`src/rtl/pipe_stage_skid.sv`:
```
// rtl/pipe_stage_skid.sv - pipeline-stage register with 2-entry skid buffer, flush and stall counter
module pipe_stage_skid #(
    parameter int                 DATA_W     = 96,
    parameter logic [DATA_W-1:0]  RESET_DATA = {DATA_W{1'b0}},
    parameter int                 CNT_W      = 16
) (
    input  logic              clk,
    input  logic              reset,
    input  logic              flush,
    input  logic              in_valid,
    output logic              in_ready,
    input  logic [DATA_W-1:0] in_data,
    output logic              out_valid,
    input  logic              out_ready,
    output logic [DATA_W-1:0] out_data,
    output logic [1:0]        occupancy,
    output logic [CNT_W-1:0]  stall_cnt
);

    logic              main_valid;
    logic              skid_valid;
    logic [DATA_W-1:0] main_data;
    logic [DATA_W-1:0] skid_data;
    logic              ready_q;
    logic [CNT_W-1:0]  cnt_q;
    logic              in_fire;
    logic              out_fire;
    logic              stalled;

    assign in_fire  = in_valid & ready_q;
    assign out_fire = main_valid & out_ready;
    assign stalled  = main_valid & ~out_ready;

    assign in_ready  = ready_q;
    assign out_valid = main_valid;
    assign out_data  = main_data;
    assign occupancy = {1'b0, main_valid} + {1'b0, skid_valid};
    assign stall_cnt = cnt_q;

    // ready_q mirrors ~skid_valid as its own flop so upstream sees no logic after it
    always_ff @(posedge clk) begin
        if (reset) begin
            main_valid <= 1'b0;
            skid_valid <= 1'b0;
            main_data  <= RESET_DATA;
            skid_data  <= RESET_DATA;
            ready_q    <= 1'b1;
            cnt_q      <= '0;
        end else begin
            if (stalled && (cnt_q != {CNT_W{1'b1}})) begin
                cnt_q <= cnt_q + CNT_W'(1);
            end

            if (flush) begin
                main_valid <= 1'b0;
                skid_valid <= 1'b0;
                main_data  <= RESET_DATA;
                skid_data  <= RESET_DATA;
                ready_q    <= 1'b1;
            end else begin
                case ({skid_valid, main_valid})
                    2'b00: begin
                        if (in_fire) begin
                            main_data  <= in_data;
                            main_valid <= 1'b1;
                        end
                    end
                    2'b01: begin
                        if (out_fire && in_fire) begin
                            main_data <= in_data;
                        end else if (out_fire) begin
                            main_valid <= 1'b0;
                            main_data  <= RESET_DATA;
                        end else if (in_fire) begin
                            skid_data  <= in_data;
                            skid_valid <= 1'b1;
                            ready_q    <= 1'b0;
                        end
                    end
                    2'b11: begin
                        if (out_fire) begin
                            main_data  <= skid_data;
                            skid_valid <= 1'b0;
                            skid_data  <= RESET_DATA;
                            ready_q    <= 1'b1;
                        end
                    end
                    default: begin
                    end
                endcase
            end
        end
    end

endmodule

```
`config.mk`:
```
export PLATFORM = ihp-sg13g2
export DESIGN_NAME = pipe_stage_skid
export DESIGN_NICKNAME = d
export VERILOG_FILES = /design/src/rtl/pipe_stage_skid.sv
export SDC_FILE = /design/constraint.sdc
export NUM_CORES = 1
export LEC_CHECK = 0
export ABC_AREA = 1
export ABC_CLOCK_PERIOD_IN_PS = 1400
export BUFFER_PORTS_ARGS = -buffer_cell sg13g2_buf_2
export CAP_MARGIN = 40
export CORE_MARGIN = 24
export CORE_UTILIZATION = 45
export CTS_CLUSTER_DIAMETER = 80
export DETAILED_ROUTE_END_ITERATION = 10
export GPL_ROUTABILITY_DRIVEN = 0
export PLACE_DENSITY_LB_ADDON = 0.2
export RECOVER_POWER = 100
export SETUP_SLACK_MARGIN = 0.4
export SLEW_MARGIN = 0
export SYNTH_ARGS = -nofsm -noshare
export SYNTH_HDL_FRONTEND = slang
export SYNTH_SLANG_ARGS = --single-unit
```
`constraint.sdc`:
```
create_clock -name clk -period 1.4 [get_ports clk]
set_input_delay 0.14 -clock clk [delete_from_list [all_inputs] [get_ports clk]]
set_output_delay 0.14 -clock clk [all_outputs]
set_load 0.03 [all_outputs]
```
; ---- Yosys cells after proc, flatten, opt, wreduce, memory -nomap -nowiden
; Index checks and enable logic that the tools add are counted.
[totals]
reg_bits = 211
input_bits = 101
word_cells = 52
[classes]
add_sub_neg = 2
n_eq_ne = 10
n_mux = 20
n_bitwise = 4
reduce_logical = 10
[ops]
columns = cell, count
row1 = two-way mux 96 bit, 6
row2 = one-hot mux 96 bit (3 select lines), 1
row3 = one-hot mux 96 bit (2 select lines), 1
row4 = adder 16 x 1 -> 16 bit (second input constant), 1
row5 = != test 16 bit (second input constant), 1
row6 = != test 2 bit (second input constant), 6
row7 = two-way mux 1 bit, 9
row8 = AND reduction 4 bit, 2
row9 = one-hot mux 1 bit (2 select lines), 3
row10 = AND reduction 5 bit, 1
row11 = nonzero test 2 bit, 2
row12 = AND 1 bit, 3
row13 = != test 3 bit (second input constant), 1
row14 = nonzero test 3 bit, 1
row15 = adder 1 x 1 -> 2 bit, 1
row16 = equality test 2 x 1 -> 1 bit (second input constant), 1
row17 = equality test 2 bit (second input constant), 1
row18 = logical AND 1 bit, 2
row19 = zero test 2 bit, 1
row20 = OR reduction 2 bit, 1
row21 = inverter 1 bit, 1

; ---- Depth between registers and ports, before layout
; Gate-level depths: netlist (run 1).
[depth]
word_depth = 5
ltp_mapped = 12

; ---- Worst setup path after synthesis (run 1)
; No wires, ideal clock.
[synth_path]
path_type = flip-flop to flip-flop
from = register cnt_q[0] (netlist: stall_cnt[0])
to = register cnt_q[8] (netlist: stall_cnt[8])
setup_time_ns = 0.123
arrival_time_ns = 1.443
required_ns = 1.277
path_slack_ns = -0.166
path_stages_with_launch = 13
period_less_slack_ns = 1.566
cell_sequence = dfrbpq_1 nand2_2 nor3_2 nand4_1 nor3_2 nand3_1 nor3_2 nand3_1 buf_4 buf_8 nand2_2 nand2_2 a21oi_1
[synth_between]
elab_chain_cells = 2
elab_cells_between_ends = 3
classes_between = add/sub (1) / eq/ne (1) / reduce/logical (1)
[synth_rtl]
columns = item, line
row1 = "start, declared", 25  ; logic [CNT_W-1:0] cnt_q;
row2 = "start signal, assigned", 51  ; cnt_q <= cnt_q + CNT_W'(1);
row3 = branches (longest 2 deep; another with adder 16 x 1 -> 16 bit), --
; Parallel ways; which one is timed is not known.
; A chain may end at the register's enable or synchronous reset.

; ---- Final worst setup path (run 1)
[layout_path]
from = register skid_valid
to = register main_data[3] (netlist: out_data[3])
[layout_between]
elab_chain_cells = 3
elab_cells_between_ends = 9
classes_between = eq/ne (5) / mux (1) / reduce/logical (3)
[layout_rtl]
columns = item, line
row1 = "start, declared", 21  ; logic skid_valid;
row2 = "start signal, assigned", 44  ; skid_valid <= 1'b0;
row3 = "start signal, assigned", 56  ; skid_valid <= 1'b0;
row4 = "start signal, assigned", 76  ; skid_valid <= 1'b1;
row5 = equality test 2 x 1 -> 1 bit (tied with other cells), 61  ; case ({skid_valid, main_valid})
row6 = != test 3 bit (no line) (tied with other cells), --
row7 = AND reduction 4 bit (no line), --
row8 = "end signal, assigned", 64  ; main_data <= in_data;
row9 = "end signal, assigned", 70  ; main_data <= in_data;
row10 = "end signal, assigned", 82  ; main_data <= skid_data;
row11 = "end, declared", 22  ; logic [DATA_W-1:0] main_data;
; Parallel ways exist; a longest one is shown, timed or not.

==> metrics.md, run 1 <==
| Metric | Value |
|---|---|
| Cell variety after synth | 22 |
| Starting Density | 45.9% |
| Worst Setup Start Kind | register |
| # placed instances | 1395 |
| Setup violators final | 68 |
| P_sw | 2.49 mW |
| Metal3 usage | 14.2% |
| Most Used Layer, Global Route | Metal2 |
| Rows | 50 |
| Largest cells by area after synthesis | dfrbpq_1, nor2_1, a221oi_1, a22oi_1, o21ai_1 |
| Antenna-violating nets left | 0 |
| Via count | 8420 |
| Longest Clk Path Bufs | 3 |
| Crit path time final | 1.52 ns |
| RSZ-0062 raised after global routing | true |
| Nets@finish | 1591 |
| Tapcell count | 0 |
| Final worst slack | -0.124 ns |
| Setup crit end kind | register |
| Final Hold Vio Count | 0 |
| Worst hold slack | 0.0447 ns |
| Setup TNS | -1.47 ns |
| Commonest non-fill, non-tap cells in the layout | tiehi, buf_1, nor2_1, dfrbpq_1, buf_2 |
| Yosys warning count | 1 |
| CP required | 1.56 ns |
| Final WL | 41.4 mm |
| Sequential area share after synthesis | 61.9% |
| Commonest non-fill, non-tap cell in the layout | tiehi |
| Worst-path clk slew | 0.03 ns |
| Int Pwr | 12.2 mW |
| FF+latch count, synth | 211 |
| Yosys top cell area share | 61.9% |
| Worst-margin pin slew | 0.243 ns |
| Maximum vdd ir drop | 0.0105 V |
| Cts bufs inserted | 32 |
| Fill count | 1665 |
| Ant diodes | 0 |
| H-Tree Level Count | 2 |
| Sink Count | 211 |
| Initial antenna violation count | 0 |
| Leak | 887 nW |
| Number of global-route vias before repair | 8683 |
| Status | finished with violations |
| Cell type with the highest aggregate area in the netlist | dfrbpq_1 |
| Setup Crit Path Kind | register to register |
| IO Port Bufs | 216 |
| Die ar. | 57900 sq um |
| Clk root buf | buf_8 |
| Mapped Avg Cell Area | 18.7 sq um |
| Detailed placer's ending HPWL | 30.7 mm |
| Die W | 241 um |
| Multi-input logic area | 5620 sq um |
| Clock latency on the worst-skew pair | 0.30 ns |
| Finished Cell Area | 25600 sq um |
| Global-route wire length before repair | 60.2 mm |
| Metal4 usage | 0% |
| Post-synthesis cell count | 892 |
| DRT iter0 DRCs | 447 |
| Max-slew violations | 0 |
| Top Ports | 217 |
| Mapped Area | 16700 sq um |
| Routed len/inst | 27.8 um |
| Non-Filler Instances | 1492 |
| Pin count of the biggest net entering global routing | 9 |
| Max cap viols | 0 |
| Chip Height | 241 um |
| Logic pwr share | 9.7% |
| Highest achievable clock rate | 656 MHz |
| # DRC | 0 |
| GRT Resource Usage Total | 8.85% |
| Vias per cell | 5.64 |
| Pwr Total | 14.7 mW |
| Seq pwr share | 57.1% |
| CP Max Fanout | 7 |
| Register Area | 10300 sq um |
| Hold Path Class | primary input to register |
| GRT overflow | 0 |
| Net Sw Frac | 16.9% |
| Hold Crit Depth | 3 |
| Pwr dens | 576 nW/um^2 |
| Layout cell share with drive strength beyond 1 | 20.5% |
| Part of the power in the clock network | 33.1% |
| Placed Area | 21000 sq um |
| TritonCTS clock tree | built |
| Relative slew slack | 90.3% |
| Pre-antenna DRT Iters | 5 |
| DP Worst Slack | -0.00400 ns |
| Data arrival, critical path | 1.68 ns |
| # hold bufs at CTS | 0 |
| R2r worst-path depth | 10 |
| Period Utilization, post-route | 109% |
| Failing checks | setup timing |
| Worst Skew | 0.00762 ns |
| Utilization after layout | 70.3% |
| Max-fanout violation count | 0 |
| Area Growth Syn to Fin | 53.0% |
| GR Util Metal2 | 21.9% |
| Core region area | 36400 sq um |
-- critical path, stage by stage (launching register included) --
cell	delay, ns
dfrbpq_1	0.18
buf_1	0.09
nand3b_1	0.11
buf_1	0.14
a21oi_1	0.12
buf_1	0.24
buf_8	0.14
buf_16	0.09
buf_16	0.07
o21ai_1	0.08
nor2_1	0.13
-- power by group through the flow --
stage	Combinational (mW)	Clock (mW)	Sequential (mW)
floorplan	0.458	0	8.61
global placement	0.939	0	8.48
detailed placement	0.949	0	8.48
CTS	1.27	4.94	8.42
global route	1.54	5.16	8.42
finish	1.44	4.88	8.42
-- kinds of logic (layout without fill, tap and decap cells) --
| kind of cell | Yosys count | count (layout) | synth area share [%] |
|---|---|---|---|
| compound gates | 308 | 308 | 20.9 |
| simple gates | 259 | 259 | 11.8 |
| flops | 211 | 211 | 61.9 |
| buf+inv | 106 | 496 | 4.75 |
| xor+xnor | 7 | 7 | 0.608 |
| other cells | 1 | 211 | 0.0435 |
-- final cells by class --
cell class,count,share of cell area [%]
Inverter,16,0.525
Timing Repair Buffer,444,25.5
Tie cell,211,5.99
Multi-Input combinational cell,574,22.0
Clock buffer,33,5.43
Sequential cell,211,40.5
Clock inverter,3,0.0781
-- what timing repair did --
action,in CTS,in global routing
endpoints found under the setup margin,210,212
pin swaps,51,152
cloned,0,0
gates resized for setup,191,153
setup buffers,26,35
-- layer usage --
metal / share of wire (%) / wire, um
Metal5: 0 / 0
Metal4: 2.2 / 917
Metal2: 55 / 22800
Metal3: 43 / 17700
-- worst paths after layout --
kind / from / end / slack, ns
hold reg to reg: skid_data[35] / skid_data[35] / 0.31
setup reg to reg: skid_valid / out_data[3] / -0.12
hold / removal: in_data[54] / skid_data[54] / 0.04
setup / recovery: skid_valid / out_data[3] / -0.12
-- cell usage after synthesis --
master and instances:
nor2_1 208, nand2_2 4, inv_1 15, nand3b_1 1, o21ai_1 97, xnor2_1 6
nor3_2 4, dfrbpq_1 211, buf_1 86, nand4_1 1, a21oi_1 19, and2_1 2
buf_4 2, xor2_1 1, a221oi_1 96, nand2_1 22, nand3_1 14, inv_4 1
nor2b_1 3, buf_8 2, a22oi_1 96, tiehi 1
-- registers in the layout (all words and copies together) (netlist names) --
name	cells
stall_cnt	16
skid_data	96
out_valid	1
out_data	96
skid_valid	1
in_ready	1
(Power assumes the default switching activity.)
==> run 2: changes to the inputs <==
- CORE_MARGIN: 24 -> not set
==> run 2 against run 1 <==
The run still ends with setup timing unresolved; via count rose by 2.2%; final cell count increased by 1.3%; combinational power about the same; sequential cell count stayed put; fmax up 1.1%; critical endpoint is now stall_cnt[10]; largest power group unchanged.
==> metrics.md, run 2 (synthesized netlist as in run 1, its figures left out) <==
| Metric | Value |
|---|---|
| Status | finished with violations |
| Failing checks | setup timing |
| Metal3 usage | 15.7% (+1.4 points) |
| CP Max Fanout | 2 (-5) |
| Cts bufs inserted | 32 (unchanged) |
| Placed Area | 21100 sq um (+0.56%) |
| # DRC | 0 (unchanged) |
| Detailed placer's ending HPWL | 30.1 mm (-2.0%) |
| IO Port Bufs | 216 (unchanged) |
| Rows | 50 (unchanged) |
| Data arrival, critical path | 1.68 ns (about the same) |
| R2r worst-path depth | 14 (+4) |
| Critical path origin | stall_cnt[2] |
| Clock latency on the worst-skew pair | 0.30 ns (about the same) |
| Setup violators final | 16 (-76%) |
| Maximum vdd ir drop | 0.00777 V (-26%) |
| Max-slew violations | 0 (unchanged) |
| Sink Count | 211 (unchanged) |
| Die ar. | 51800 sq um (-11%) |
| Worst Skew | 0.00686 ns (-0.000761 ns) |
| R2R Path End | stall_cnt[10] |
| GR Util Metal2 | 25.2% (+3.3 points) |
| TritonCTS clock tree | built |
| Setup Crit Path Kind | register to register |
| Starting Density | 46.0% (+0.11 points) |
| Core region area | 36300 sq um (-0.25%) |
| Number of global-route vias before repair | 8863 (+2.1%) |
| Die W | 228 um (-5.4%) |
| Pre-antenna DRT Iters | 4 (-1) |
| Antenna-violating nets left | 0 (unchanged) |
| Layout cell share with drive strength beyond 1 | 23.3% (+2.8 points) |
| Commonest non-fill, non-tap cell in the layout | tiehi |
| Area Growth Syn to Fin | 56.5% |
| Max cap viols | 0 (unchanged) |
| Most Used Layer, Global Route | Metal2 |
| Ant diodes | 0 (unchanged) |
| Vias per cell | 5.69 (+0.86%) |
| RSZ-0062 raised after global routing | true |
| Routed len/inst | 27.1 um (-2.4%) |
| DRT iter0 DRCs | 461 (+3.1%) |
| Worst hold slack | 0.0476 ns (+0.00290 ns) |
| GRT Resource Usage Total | 10.0% (+1.2 points) |
| Chip Height | 228 um (-5.4%) |
| Worst-margin pin slew | 0.224 ns (-0.0191 ns) |
| Via count | 8606 (+2.2%) |
| GRT overflow | 0 (unchanged) |
| Pin count of the biggest net entering global routing | 9 (unchanged) |
| Final Hold Vio Count | 0 (unchanged) |
| Final worst slack | -0.107 ns (+0.0170 ns) |
| Period Utilization, post-route | 108% (-1.2 points) |
| Metal4 usage | 0.127% (+0.13 points) |
| CP required | 1.57 ns (about the same) |
| FF-to-FF Start | stall_cnt[2] |
| Utilization after layout | 72.0% (+1.8 points) |
| Relative slew slack | 91.1% (+0.76 points) |
| # hold bufs at CTS | 0 (unchanged) |
| Longest Clk Path Bufs | 3 (unchanged) |
| R2R setup slack | -0.11 ns (+0.02 ns) |
| Worst Setup Start Kind | register |
| Highest achievable clock rate | 664 MHz (+1.1%) |
| Setup TNS | -1.16 ns (+0.313 ns) |
| Final WL | 41.0 mm (-1.1%) |
| Initial antenna violation count | 0 (unchanged) |
| Min-delay src | in_data[28] |
| Setup crit end kind | register |
| Max-fanout violation count | 0 (unchanged) |
| Worst-path clk slew | 0.03 ns (about the same) |
| Hold Path Class | primary input to register |
| H-Tree Level Count | 2 (unchanged) |
| Nets@finish | 1613 (+1.4%) |
| Worst setup endpoint | stall_cnt[10] |
| Crit path time final | 1.51 ns (-0.0170 ns) |
| Tapcell count | 0 (unchanged) |
| Global-route wire length before repair | 61.1 mm (+1.5%) |
| Fill count | 1610 (-3.3%) |
| Leak | 864 nW (-2.6%) |
| Top Ports | 217 (unchanged) |
| Pwr dens | 567 nW/um^2 (-1.6%) |
| Finished Cell Area | 26100 sq um (+2.2%) |
| Clk root buf | buf_8 |
| Commonest non-fill, non-tap cells in the layout | tiehi, dfrbpq_1, buf_1 |
==> run 2: power breakdown <==
group	switching [mW]	internal (mW)	total, mW
sequential	0.0557	8.36	8.42
combinational	0.719	0.700	1.42
clock	1.73	3.25	4.99
==> run 2: metal layers <==
metal   routed length (um)  share of wire [%]
Metal2               22500                 55
Metal3               17400                 42
Metal4                1130                2.8
Metal5                   0                  0
==> run 2: layout make-up <==
type | instances | area (sq um) | share of cell area, %
clock buffers | 34 | 1430 | 5.48
multi-input cells | 574 | 5690 | 21.8
tie cells | 211 | 1530 | 5.86
flip-flops and latches | 211 | 10300 | 39.6
repair buffers | 466 | 7020 | 26.9
inverters | 16 | 111 | 0.423
==> run 2: timing repair <==
item	in CTS	in global routing
resized for setup	206	118
endpoints found under the setup margin	212	212
setup buffers	53	24
gates cloned	0	0
pin swaps	57	100
==> run 2: worst max-delay path, cell delays in order, from the launching register on <==
cell and delay, ns:
dfrbpq_2 0.19, inv_2 0.04, nor3_2 0.11, nand4_1 0.16, nor3_2 0.11, buf_1 0.10, buf_1 0.06, buf_1 0.06
buf_1 0.06, buf_1 0.06, buf_2 0.07, nand2_2 0.05, xnor2_1 0.11, nand3_1 0.12, a21oi_1 0.09
==> run 2: worst min-delay path by stage <==
stage	slack, ns	cells after the start	endpoint
finish	0.05	3	skid_data[28]
global route	0.02	3	skid_data[73]
CTS	0.02	3	skid_data[83]
detailed placement	0.30	2	skid_data[11]
global placement	0.30	2	skid_data[75]
floorplan	0.27	2	skid_data[0]
==> run 2: per-stage QoR <==
step | setup slack, ns | power, mW | cells
after floorplan | -0.0915 | 9.06 | 1102
after global placement | 0.0382 | 9.45 | 1400
after detailed placement | -0.0290 | 9.46 | 1401
after CTS | 0.00287 | 14.7 | 1488
after global routing | -0.229 | 15.2 | 1512
final | -0.107 | 14.8 | 1512
==> run 3: changes to the inputs <==
- PLACE_DENSITY_LB_ADDON: 0.2 -> 0.12
- TNS_END_PERCENT: not set -> 1
==> run 3 against run 2 <==
Largest power group unchanged; global-route usage shrank 0.60 points; via count shrank 5.7%; sequential power is essentially flat; fmax grew 4.6%; worst hold slack lost 0.0072 ns; the flow still finishes with violations (setup timing); die area is the same.
==> metrics.md, run 3 (synthesized netlist as in run 1, its figures left out) <==
| Metric | Value |
|---|---|
| Status | finished with violations |
| Failing checks | setup timing |
| Ant diodes | 0 (unchanged) |
| Clk root buf | buf_8 |
| Worst Setup Start Kind | register |
| Data arrival, critical path | 1.62 ns (-0.06 ns) |
| Pwr Total | 14.3 mW (-3.5%) |
| IO Port Bufs | 216 (unchanged) |
| Longest Clk Path Bufs | 3 (unchanged) |
| Relative slew slack | 91.8% (+0.73 points) |
| TritonCTS clock tree | built |
| Clock latency on the worst-skew pair | 0.30 ns (about the same) |
| CP Max Fanout | 2 (unchanged) |
| Commonest non-fill, non-tap cells in the layout | buf_1, tiehi, nor2_1, dfrbpq_1, buf_2 |
| Global-route wire length before repair | 57.4 mm (-6.0%) |
| Worst Skew | 0.00899 ns (+0.00213 ns) |
| Vias per cell | 5.62 (-1.3%) |
| Metal2 wire length | 19.4 mm (-14%) |
| Setup Crit Path Kind | register to register |
| Highest achievable clock rate | 694 MHz (+4.6%) |
| Routed len/inst | 26.0 um (-4.0%) |
| Final Hold Vio Count | 0 (unchanged) |
| Setup TNS | -0.404 ns (+0.756 ns) |
| Top Ports | 217 (unchanged) |
| H-Tree Level Count | 2 (unchanged) |
| WL Metal3 | 17.5 mm (+0.44%) |
| Nets@finish | 1545 (-4.2%) |
| Layout cell share with drive strength beyond 1 | 14.6% (-8.7 points) |
| Worst hold slack | 0.0405 ns (-0.00715 ns) |
| DRT iter0 DRCs | 460 (-0.22%) |
| GRT overflow | 0 (unchanged) |
| Crit path time final | 1.44 ns (-0.0658 ns) |
| # hold bufs at CTS | 0 (unchanged) |
| Commonest non-fill, non-tap cell in the layout | buf_1 |
| Pin count of the biggest net entering global routing | 9 (unchanged) |
| Tapcell count | 0 (unchanged) |
| Die W | 228 um (unchanged) |
| Rows | 50 (unchanged) |
| Cts bufs inserted | 32 (unchanged) |
| Setup crit end kind | register |
| DR top layer | Metal4 |
| Setup violators final | 14 (-2) |
| Via count | 8116 (-5.7%) |
| Initial antenna violation count | 0 (unchanged) |
| Pre-antenna DRT Iters | 5 (+1) |
| Core region area | 36300 sq um (unchanged) |
| Hold Path Class | primary input to register |
| Number of global-route vias before repair | 8519 (-3.9%) |
| Detailed placer's ending HPWL | 29.9 mm (-0.50%) |
| Maximum vdd ir drop | 0.0177 V (+130%) |
| # DRC | 0 (unchanged) |
| GRT Resource Usage Total | 9.41% (-0.60 points) |
| Leak | 975 nW (+13%) |
| Area Growth Syn to Fin | 34.2% |
| Max-fanout violation count | 0 (unchanged) |
| Sink Count | 211 (unchanged) |
| Worst-margin pin slew | 0.206 ns (-0.0184 ns) |
| Final worst slack | -0.0409 ns (+0.0658 ns) |
| CP required | 1.57 ns (about the same) |
| Pwr dens | 638 nW/um^2 (+13%) |
| Worst-path clk slew | 0.03 ns (about the same) |
| Antenna-violating nets left | 0 (unchanged) |
| WL Metal4 | 716 um (-37%) |
| Period Utilization, post-route | 103% (-4.7 points) |
| Die ar. | 51800 sq um (unchanged) |
| RSZ-0062 raised after global routing | true |
| Starting Density | 46.0% (unchanged) |
| Max cap viols | 0 (unchanged) |
| Final WL | 37.6 mm (-8.2%) |
| Chip Height | 228 um (unchanged) |
| Max-slew violations | 0 (unchanged) |
==> run 3: path summary, 6_finish.rpt <==
kind	from	end	slack [ns]	depth (start not counted)
hold / removal	reset	stall_cnt[15]	0.04	2
hold reg to reg	stall_cnt[6]	stall_cnt[6]	0.31	2
setup reg to reg	stall_cnt[1]	stall_cnt[12]	-0.04	11
setup / recovery	stall_cnt[1]	stall_cnt[12]	-0.04	11
==> run 3: per-stage QoR <==
stage          setup WS, ns  utilization [%]  std cells  instance area, sq um
2_1_floorplan       -0.0915                -       1102                 18200
3_3_place_gp      -0.000309             57.9       1402                 21000
3_5_place_dp         -0.108             57.9       1403                 21000
4_1_cts             -0.0334             62.5       1442                 22700
5_1_grt              -0.214             61.8       1445                 22400
6_report            -0.0409             61.8       1445                 22400
==> run 3: report_power, final <==
part | switching, mW | total [mW] | internal, mW
combinational | 0.634 | 0.949 | 0.315
clock | 1.74 | 4.94 | 3.20
sequential | 0.0518 | 8.41 | 8.36
total | 2.42 | 14.3 | 11.9
==> run 3: critical path, cell delays in order, from the launching register on <==
cell and delay, ns:
dfrbpq_2 0.19, nand2_2 0.06, nor3_2 0.09, nand4_1 0.17, nor3_2 0.13, nand3_1 0.14, buf_1 0.10, buf_1 0.08
nor2_1 0.07, xnor2_1 0.10, nand3_1 0.09, a21oi_1 0.09
==> run 3: timing repair <==
item | in CTS | in global routing
pin swaps | 10 | 9
setup buffers | 4 | 3
resized for setup | 55 | 5
setup endpoints to repair | 212 | 212
==> run 3: metal layers <==
layer	global-route usage (%)	vias to the layer above
Metal1	-	4336
Metal2	22.7	3661
Metal5	0	-
Metal3	15.7	119
Metal4	0	0
==> run 3: layout make-up <==
cell class | instances | area, sq um
repair buffers | 398 | 3450
multi-input cells | 574 | 5570
tie cells | 211 | 1530
fillers | 1933 | 13900
inverters | 16 | 92.5
flip-flops and latches | 211 | 10300
clock buffers | 34 | 1410
clock inverters | 1 | 7.26
